**config.mk**
```make
export PLATFORM = ihp-sg13g2
export DESIGN_NAME = picorv32_dv_wrapper
export DESIGN_NICKNAME = d
export VERILOG_FILES = /design/src/rtl/picorv32_dv_pkg.sv /design/src/rtl/picorv32.sv /design/src/rtl/picorv32_mem_bridge.sv /design/src/rtl/picorv32_dv_wrapper.sv
export SDC_FILE = /design/constraint.sdc
export NUM_CORES = 2
export LEC_CHECK = 0
export BUFFER_PORTS_ARGS = -buffer_cell sg13g2_buf_4
export CAP_MARGIN = 40
export CORE_ASPECT_RATIO = 1.2
export CORE_MARGIN = 20
export CORE_UTILIZATION = 45
export DETAILED_ROUTE_END_ITERATION = 8
export GPL_TIMING_DRIVEN = 0
export PLACE_DENSITY = 0.62
export SYNTH_ARGS = -nofsm -noshare
export SYNTH_HDL_FRONTEND = slang
export SYNTH_SLANG_ARGS = --single-unit
```
**constraint.sdc**
```tcl
create_clock -name clk -period 3.5 [get_ports clk]
set_input_delay 0.35 -clock clk [delete_from_list [all_inputs] [get_ports clk]]
set_output_delay 0.35 -clock clk [all_outputs]
set_load 0.01 [all_outputs]
```
**src/rtl/picorv32_dv_pkg.sv**
```systemverilog
// rtl/picorv32_dv_pkg.sv - shared types, failure codes and defaults for the PicoRV32 test wrapper
package picorv32_dv_pkg;

    localparam logic [31:0] RESET_PC_DEFAULT       = 32'h8000_0000;
    localparam logic [31:0] TOHOST_ADDR_DEFAULT    = 32'h8000_1000;
    localparam int unsigned TIMEOUT_CYCLES_DEFAULT = 1_000_000;

    localparam logic [31:0] FAIL_TRAP    = 32'hBAD0_0001;
    localparam logic [31:0] FAIL_TIMEOUT = 32'hBAD0_0002;

    typedef enum logic [1:0] {
        ST_IDLE,
        ST_RUN,
        ST_DONE
    } top_state_t;

    typedef enum logic [1:0] {
        BR_IDLE,
        BR_IFETCH,
        BR_DREQ,
        BR_RESP
    } br_state_t;

endpackage

```
**src/rtl/picorv32.sv**
```systemverilog
// rtl/picorv32.sv - compact RV32I-subset core (LUI, ADDI, JAL, LW, SW) on the picorv32 native memory port
// Ports: clk, resetn (sync, active low), trap, mem_valid/mem_instr/mem_ready,
//        mem_addr, mem_wdata, mem_wstrb, mem_rdata.
module picorv32 #(
    parameter bit          ENABLE_TRAP    = 1'b1,
    parameter logic [31:0] PROGADDR_RESET = 32'h0000_0000
) (
    input  logic        clk,
    input  logic        resetn,
    output logic        trap,
    output logic        mem_valid,
    output logic        mem_instr,
    input  logic        mem_ready,
    output logic [31:0] mem_addr,
    output logic [31:0] mem_wdata,
    output logic [3:0]  mem_wstrb,
    input  logic [31:0] mem_rdata
);

    localparam logic [1:0] C_FETCH = 2'd0;
    localparam logic [1:0] C_EXEC  = 2'd1;
    localparam logic [1:0] C_MEM   = 2'd2;
    localparam logic [1:0] C_HALT  = 2'd3;

    localparam logic [6:0] OP_LUI    = 7'b0110111;
    localparam logic [6:0] OP_IMM    = 7'b0010011;
    localparam logic [6:0] OP_JAL    = 7'b1101111;
    localparam logic [6:0] OP_LOAD   = 7'b0000011;
    localparam logic [6:0] OP_STORE  = 7'b0100011;

    logic [1:0]  cstate;
    logic [31:0] pc;
    logic [31:0] insn;
    logic [31:0] regs [0:31];

    logic [6:0]  opcode;
    logic [2:0]  funct3;
    logic [4:0]  rd, rs1, rs2;
    logic [31:0] rs1_val, rs2_val, imm_i, imm_s, imm_j;
    logic        legal;
    logic        rf_we;
    logic [31:0] rf_wdata;

    assign opcode  = insn[6:0];
    assign funct3  = insn[14:12];
    assign rd      = insn[11:7];
    assign rs1     = insn[19:15];
    assign rs2     = insn[24:20];
    assign rs1_val = (rs1 == 5'd0) ? 32'd0 : regs[rs1];
    assign rs2_val = (rs2 == 5'd0) ? 32'd0 : regs[rs2];
    assign imm_i   = {{20{insn[31]}}, insn[31:20]};
    assign imm_s   = {{20{insn[31]}}, insn[31:25], insn[11:7]};
    assign imm_j   = {{12{insn[31]}}, insn[19:12], insn[20], insn[30:21], 1'b0};

    assign legal = (opcode == OP_LUI) || (opcode == OP_JAL) ||
                   ((opcode == OP_IMM) && (funct3 == 3'b000)) ||
                   ((opcode == OP_LOAD || opcode == OP_STORE) && (funct3 == 3'b010));

    // Writeback happens either in EXEC (ALU/jump link) or when a load completes.
    always_comb begin
        rf_we    = 1'b0;
        rf_wdata = 32'd0;
        if (resetn && cstate == C_EXEC) begin
            if (opcode == OP_LUI) begin
                rf_we    = 1'b1;
                rf_wdata = {insn[31:12], 12'd0};
            end else if (opcode == OP_IMM && funct3 == 3'b000) begin
                rf_we    = 1'b1;
                rf_wdata = rs1_val + imm_i;
            end else if (opcode == OP_JAL) begin
                rf_we    = 1'b1;
                rf_wdata = pc + 32'd4;
            end
        end else if (resetn && cstate == C_MEM && mem_ready && mem_wstrb == 4'd0) begin
            rf_we    = 1'b1;
            rf_wdata = mem_rdata;
        end
    end

    always_ff @(posedge clk) begin
        if (rf_we && rd != 5'd0) begin
            regs[rd] <= rf_wdata;
        end
    end

    always_ff @(posedge clk) begin
        if (!resetn) begin
            cstate    <= C_FETCH;
            pc        <= PROGADDR_RESET;
            insn      <= 32'd0;
            trap      <= 1'b0;
            mem_valid <= 1'b0;
            mem_instr <= 1'b0;
            mem_addr  <= 32'd0;
            mem_wdata <= 32'd0;
            mem_wstrb <= 4'd0;
        end else begin
            case (cstate)
                C_FETCH: begin
                    if (!mem_valid) begin
                        mem_valid <= 1'b1;
                        mem_instr <= 1'b1;
                        mem_addr  <= pc;
                        mem_wstrb <= 4'd0;
                    end else if (mem_ready) begin
                        mem_valid <= 1'b0;
                        mem_instr <= 1'b0;
                        insn      <= mem_rdata;
                        cstate    <= C_EXEC;
                    end
                end
                C_EXEC: begin
                    if (!legal && ENABLE_TRAP) begin
                        trap   <= 1'b1;
                        cstate <= C_HALT;
                    end else if (opcode == OP_LOAD || opcode == OP_STORE) begin
                        mem_valid <= 1'b1;
                        mem_instr <= 1'b0;
                        mem_addr  <= (opcode == OP_LOAD) ? rs1_val + imm_i : rs1_val + imm_s;
                        mem_wdata <= rs2_val;
                        mem_wstrb <= (opcode == OP_STORE) ? 4'hF : 4'h0;
                        cstate    <= C_MEM;
                    end else begin
                        pc     <= (opcode == OP_JAL) ? pc + imm_j : pc + 32'd4;
                        cstate <= C_FETCH;
                    end
                end
                C_MEM: begin
                    if (mem_ready) begin
                        mem_valid <= 1'b0;
                        mem_wstrb <= 4'd0;
                        pc        <= pc + 32'd4;
                        cstate    <= C_FETCH;
                    end
                end
                default: cstate <= C_HALT;
            endcase
        end
    end

endmodule

```
**src/rtl/picorv32_mem_bridge.sv**
```systemverilog
// rtl/picorv32_mem_bridge.sv - native memory port to split imem/dmem bridge with tohost decode
// Ports: clk, rst_n (async, active low), run, core native port (mem_*),
//        tohost_hit/tohost_data to the wrapper, imem_* and dmem_* to test memory.
module picorv32_mem_bridge
    import picorv32_dv_pkg::*;
#(
    parameter logic [31:0] TOHOST_ADDR = TOHOST_ADDR_DEFAULT
) (
    input  logic        clk,
    input  logic        rst_n,
    input  logic        run,
    input  logic        mem_valid,
    input  logic        mem_instr,
    input  logic [31:0] mem_addr,
    input  logic [31:0] mem_wdata,
    input  logic [3:0]  mem_wstrb,
    output logic        mem_ready,
    output logic [31:0] mem_rdata,
    output logic        tohost_hit,
    output logic [31:0] tohost_data,
    output logic [31:0] imem_addr,
    input  logic [31:0] imem_rdata,
    output logic        imem_en,
    output logic [31:0] dmem_addr,
    input  logic [31:0] dmem_rdata,
    output logic [31:0] dmem_wdata,
    output logic [3:0]  dmem_wstrb,
    output logic        dmem_en,
    input  logic        dmem_ready
);

    br_state_t br_state;
    logic      rsp_instr;
    logic      is_tohost;

    assign is_tohost   = mem_valid && !mem_instr && (mem_wstrb != 4'd0) && (mem_addr == TOHOST_ADDR);
    assign tohost_hit  = run && (br_state == BR_IDLE) && is_tohost;
    assign tohost_data = mem_wdata;
    assign mem_ready   = (br_state == BR_RESP);
    assign mem_rdata   = rsp_instr ? imem_rdata : dmem_rdata;

    always_ff @(posedge clk or negedge rst_n) begin
        if (!rst_n) begin
            br_state   <= BR_IDLE;
            rsp_instr  <= 1'b0;
            imem_en    <= 1'b0;
            imem_addr  <= 32'd0;
            dmem_en    <= 1'b0;
            dmem_addr  <= 32'd0;
            dmem_wdata <= 32'd0;
            dmem_wstrb <= 4'd0;
        end else if (!run && br_state != BR_RESP) begin
            // Core is held in reset: abandon any request and park the outputs at zero.
            // A pending RESP still completes so the tohost ack is not lost.
            br_state   <= BR_IDLE;
            rsp_instr  <= 1'b0;
            imem_en    <= 1'b0;
            imem_addr  <= 32'd0;
            dmem_en    <= 1'b0;
            dmem_addr  <= 32'd0;
            dmem_wdata <= 32'd0;
            dmem_wstrb <= 4'd0;
        end else begin
            case (br_state)
                BR_IDLE: begin
                    if (mem_valid) begin
                        if (mem_instr) begin
                            imem_en   <= 1'b1;
                            imem_addr <= {mem_addr[31:2], 2'b00};
                            rsp_instr <= 1'b1;
                            br_state  <= BR_IFETCH;
                        end else if (is_tohost) begin
                            rsp_instr <= 1'b0;
                            br_state  <= BR_RESP;
                        end else begin
                            dmem_en    <= 1'b1;
                            dmem_addr  <= {mem_addr[31:2], 2'b00};
                            dmem_wdata <= mem_wdata;
                            dmem_wstrb <= mem_wstrb;
                            rsp_instr  <= 1'b0;
                            br_state   <= BR_DREQ;
                        end
                    end
                end
                BR_IFETCH: begin
                    imem_en  <= 1'b0;
                    br_state <= BR_RESP;
                end
                BR_DREQ: begin
                    if (dmem_ready) begin
                        dmem_en  <= 1'b0;
                        br_state <= BR_RESP;
                    end
                end
                default: br_state <= BR_IDLE;
            endcase
        end
    end

endmodule

```
**src/rtl/picorv32_dv_wrapper.sv**
```systemverilog
// rtl/picorv32_dv_wrapper.sv - start/done/pass test harness around a PicoRV32 core with split memories
// Ports: clk, reset (async, active low), test_start/test_done/test_pass/test_result,
//        imem_addr/imem_rdata/imem_en, dmem_addr/dmem_rdata/dmem_wdata/dmem_wstrb/dmem_en/dmem_ready.
module picorv32_dv_wrapper
    import picorv32_dv_pkg::*;
#(
    parameter logic [31:0] RESET_PC       = RESET_PC_DEFAULT,
    parameter logic [31:0] TOHOST_ADDR    = TOHOST_ADDR_DEFAULT,
    parameter int unsigned TIMEOUT_CYCLES = TIMEOUT_CYCLES_DEFAULT
) (
    input  logic        clk,
    input  logic        reset,
    input  logic        test_start,
    output logic        test_done,
    output logic        test_pass,
    output logic [31:0] test_result,
    output logic [31:0] imem_addr,
    input  logic [31:0] imem_rdata,
    output logic        imem_en,
    output logic [31:0] dmem_addr,
    input  logic [31:0] dmem_rdata,
    output logic [31:0] dmem_wdata,
    output logic [3:0]  dmem_wstrb,
    output logic        dmem_en,
    input  logic        dmem_ready
);

    // Counter value seen during the last allowed run cycle.
    localparam logic [31:0] TIMEOUT_LAST = 32'(TIMEOUT_CYCLES - 1);

    top_state_t  state;
    logic        run;
    logic        core_resetn;
    logic [31:0] timeout_cnt;

    logic        core_trap;
    logic        mem_valid, mem_instr, mem_ready;
    logic [31:0] mem_addr, mem_wdata, mem_rdata;
    logic [3:0]  mem_wstrb;
    logic        tohost_hit;
    logic [31:0] tohost_data;

    assign run         = (state == ST_RUN);
    assign core_resetn = reset & run;

    always_ff @(posedge clk or negedge reset) begin
        if (!reset) begin
            state       <= ST_IDLE;
            timeout_cnt <= 32'd0;
            test_done   <= 1'b0;
            test_pass   <= 1'b0;
            test_result <= 32'd0;
        end else begin
            case (state)
                ST_IDLE, ST_DONE: begin
                    // Core reset is asserted throughout IDLE/DONE, so a restart from DONE
                    // always sees at least one reset cycle before RUN.
                    if (test_start) begin
                        state       <= ST_RUN;
                        timeout_cnt <= 32'd0;
                        test_done   <= 1'b0;
                        test_pass   <= 1'b0;
                        test_result <= 32'd0;
                    end
                end
                ST_RUN: begin
                    timeout_cnt <= timeout_cnt + 32'd1;
                    if (tohost_hit) begin
                        state       <= ST_DONE;
                        test_done   <= 1'b1;
                        test_pass   <= (tohost_data == 32'd1);
                        test_result <= tohost_data;
                    end else if (core_trap) begin
                        state       <= ST_DONE;
                        test_done   <= 1'b1;
                        test_pass   <= 1'b0;
                        test_result <= FAIL_TRAP;
                    end else if (timeout_cnt == TIMEOUT_LAST) begin
                        state       <= ST_DONE;
                        test_done   <= 1'b1;
                        test_pass   <= 1'b0;
                        test_result <= FAIL_TIMEOUT;
                    end
                end
                default: state <= ST_IDLE;
            endcase
        end
    end

    picorv32 #(
        .ENABLE_TRAP    (1'b1),
        .PROGADDR_RESET (RESET_PC)
    ) u_core (
        .clk       (clk),
        .resetn    (core_resetn),
        .trap      (core_trap),
        .mem_valid (mem_valid),
        .mem_instr (mem_instr),
        .mem_ready (mem_ready),
        .mem_addr  (mem_addr),
        .mem_wdata (mem_wdata),
        .mem_wstrb (mem_wstrb),
        .mem_rdata (mem_rdata)
    );

    picorv32_mem_bridge #(
        .TOHOST_ADDR (TOHOST_ADDR)
    ) u_bridge (
        .clk         (clk),
        .rst_n       (reset),
        .run         (run),
        .mem_valid   (mem_valid),
        .mem_instr   (mem_instr),
        .mem_addr    (mem_addr),
        .mem_wdata   (mem_wdata),
        .mem_wstrb   (mem_wstrb),
        .mem_ready   (mem_ready),
        .mem_rdata   (mem_rdata),
        .tohost_hit  (tohost_hit),
        .tohost_data (tohost_data),
        .imem_addr   (imem_addr),
        .imem_rdata  (imem_rdata),
        .imem_en     (imem_en),
        .dmem_addr   (dmem_addr),
        .dmem_rdata  (dmem_rdata),
        .dmem_wdata  (dmem_wdata),
        .dmem_wstrb  (dmem_wstrb),
        .dmem_en     (dmem_en),
        .dmem_ready  (dmem_ready)
    );

endmodule

```
==> results.md <==
- Layout Nets: 10700
- Mapped Cells: 8095
- Die H: 668 um
- CTS root buf: buf_16
- WP data required: 3.84 ns
- Switching pwr: 6.35 mW
- WP data arrival: 5.00 ns
- Row count: 165
- Min Hold Slack: 0.173 ns
- Routed via count: 80700
- CORE AREA: 326000 um^2
- Vias in the first global route: 71000
- Hold Vio Cnt, Final: 0
- # setup viols final: 1011
- Clk pin slew, worst setup/hold paths: 0.02 ns
- Outcome: finished with violations
- Post-synthesis mux area share: 0.182
- Largest family of logic cells by synthesized area: multiplexers
- Chip width: 563 um
- Final Slew Violations: 0
- Crit Path Class: reg -> reg
- Total track usage: 0.201
- Dpl hpwl: 500 mm
- Starting density of the core: 0.453
- Tap cells: 0
- Crit end category: register
- Initial antenna violation count: 7
- FF+latch area: 63700 um^2
- Power Density: 197 nW/um^2
- CP max FO: 8
- Leak Pwr: 10300 nW
- Port bufs: 199
- Initial DRC Count: 11000
- Delay-heaviest family, CP: buffers and inverters
- Rel. slew slack: 0.662
- CTS Sinks: 1301
- Vias/cell: 7.61
- Pins over their fanout limit: 1
- Max stage delay on crit path: 0.58 ns
- Combinational power share: 0.050
- Final wirelength: 611 mm
- Sequential area share after synthesis: 0.431
- DIE AREA: 376000 um^2
- Simple-Gate Fraction of Synth Area: 0.159
- Pre-antenna DRT Iters: 5
- Clock Latency Late Sink: 0.47 ns
- Fraction of layout cells with a size suffix above 1: 0.137
- Max Freq: 0.214 GHz
- Min Tclk post-route: 4.66 ns
- Synth-to-Final Area Change: 23.6%
- Multi-input logic area: 69000 um^2
- H-tree Lvls: 5
- Final antenna-violating net count: 0
- Synth cell types: 48
- Layout fillers: 17100
- Seq cells post-synth: 1301
- Max VDD drop: 5.59 mV
- Synth Cell Area: 148000 um^2
- Buf+Inv Stages, Crit Path: 12
- Grt ovf: 0
- Place WS: -4.13 ns
- Max Root-Sink Buffers: 4
- DRC viols: 0
- GP Congestion: 0.648
- Crit start category: register
- CP Cell Sequence: buf_8, buf_2, inv_2, buf_4, buf_2, nor2_2, a22oi_1, nand4_1, buf_4, buf_1, and2_1, xor2_1, nand2_2, a221oi_1, buf_2, or4_1, nand4_1, buf_4, buf_8, buf_16, buf_16, nor3_2, a21oi_2
- Avg Cell Area, Syn: 18.3 um^2
- Cell Int Power: 29.7 mW
- Worst Skew: 0.0273 ns
- First-pass GRT wire length: 781 mm
- Measured slew at the worst slew-check pin: 0.847 ns
- Compound-Gate Fraction of Synth Area: 0.106
- Top FF cell, synth: dfrbpq_1
- Sequential power share: 0.562
- Top Ports: 204
- Largest net degree at the start of global routing: 17
- XOR/XNOR Fraction of Synth Area: 0.0139
- Clock power frac: 0.388
- RSZ-0062 raised after global routing: true
- Failing checks: fanout limit, setup timing
- Synth warn: 2
- Hold WC Path Type: in -> reg
- Post-route setup slack: -1.16 ns
- Fin crit share: 1.33
- CTS tree: built
- Avg WL per Cell: 57.6 um
- Crit path max-delay cell type: nand4_1
- Max-cap violations: 0
- Switching share of power: 0.176
- Cts bufs inserted: 212
cell type report:
type                    count  area share
diodes                      4    0.000119
clock buffers             215      0.0534
inverters                 186     0.00559
plain buffers            1143      0.0862
repair buffers           1167      0.0835
tie cells                1139      0.0452
flip-flops and latches   1301       0.349
clock inverters             2   0.0000695
multi-input cells        5447       0.377
tightest hold or removal path: cells and delay by family:
kind	cells	cell delay [ns]
buf+inv	2	0.10
simple gates	2	0.07
compound gates	1	0.06
what timing repair did:
item | in CTS | in global routing
gates resized for setup | 464 | 355
hold buffers | 1 | 0
setup buffers | 148 | 105
setup endpoints to repair | 1033 | 1011
endpoints found under the hold margin | 1 | 0
pin swaps | 78 | 84
metrics by stage:
step / total power, mW / instances / setup TNS, ns / cell area, um^2 / util
after floorplan: 21.3 / 9232 / 0 / 156000 / -
final: 36.0 / 10600 / -764.33 / 183000 / 0.561
after global routing: 36.6 / 10600 / -811.31 / 183000 / 0.561
after global placement: 22.0 / 9431 / -623.74 / 159000 / 0.488
after detailed placement: 22.2 / 10200 / -3127.12 / 165000 / 0.505
after CTS: 35.8 / 10500 / -658.62 / 179000 / 0.549
cells in the final DEF, fill, tap and decap left out, drive strengths merged, types with 114 or more instances in the layout:
cell type / n
a21oi: 461
a22oi: 243
and2: 114
buf: 2522
dfrbpq: 1301
inv: 188
mux2: 531
mux4: 451
nand2: 1007
nor2: 616
nor3: 244
nor4: 164
o21ai: 757
tiehi: 1135
state kept, by name, summed over array words and instances, names as in the netlist, 2 cells and up, named ones only:
| name | cells |
|---|---|
| state | 2 |
| test_result | 32 |
| u_bridge.dmem_addr | 30 |
| u_core.insn | 32 |
| u_core.pc | 31 |
| u_core.mem_wdata | 32 |
| u_bridge.dmem_wdata | 32 |
| u_core.mem_addr | 32 |
| u_bridge.imem_addr | 30 |
| u_core.regs | 992 |
| u_core.cstate | 2 |
| u_bridge.br_state | 2 |
| timeout_cnt | 32 |
power groups by stage:
stage | registers [mW] | logic, mW | clock network [mW]
global route | 20.3 | 1.96 | 14.3
detailed placement | 20.4 | 1.74 | 0
floorplan | 20.4 | 0.926 | 0
finish | 20.3 | 1.79 | 14.0
CTS | 20.3 | 1.76 | 13.8
global placement | 20.4 | 1.54 | 0
kinds of logic (layout without fill, tap and decap cells):
family                    Yosys count  after routing
xor gates and xnor gates          142            142
muxes                             982            982
AOI/OAI and AO/OA                1601           1601
other                               2           1143
DFF                              1301           1301
buffers and inverters            1345           2713
and+or+nand+nor                  2722           2722
metal layers:
metal	vias to the layer above	wire (um)	GRT usage
Metal5	-	11800	0.00848
Metal4	749	121000	0.0980
Metal3	7346	233000	0.279
Metal2	38500	246000	0.442
Metal1	34100	-	-
final timing paths:
path / start / end / slack, ns / depth (start not counted)
worst max-delay path: register / u_core.regs[24][19]$_DFFE_PP_ / -1.16 / 23
worst min-delay path: dmem_ready / u_bridge.br_state[0]$_DFFE_PN0P_ / 0.17 / 5
worst max register to register: register / u_core.regs[24][19]$_DFFE_PP_ / -1.16 / 23
worst min register to register: u_core.regs[3][12]$_DFFE_PP_ / u_core.regs[3][12]$_DFFE_PP_ / 0.29 / 2
max in group asynchronous: reset / u_bridge.dmem_wdata[12]$_DFFE_PN0P_ / 2.28 / 6
min in group asynchronous: reset / timeout_cnt[3]$_DFFE_PN0P_ / 0.47 / 3
synth_stat cells, drive strengths merged (114+ instances only):
cell type	number	area share
mux4	451	0.12
nor3	244	0.015
o21ai	757	0.046
nor4	164	0.015
a21oi	461	0.029
a22oi	243	0.018
nor2	616	0.030
and2	114	0.0070
dfrbpq	1301	0.43
mux2	531	0.066
buf	1157	0.10
inv	186	0.0069
nand2	1007	0.050
(Power assumes the default switching activity.)
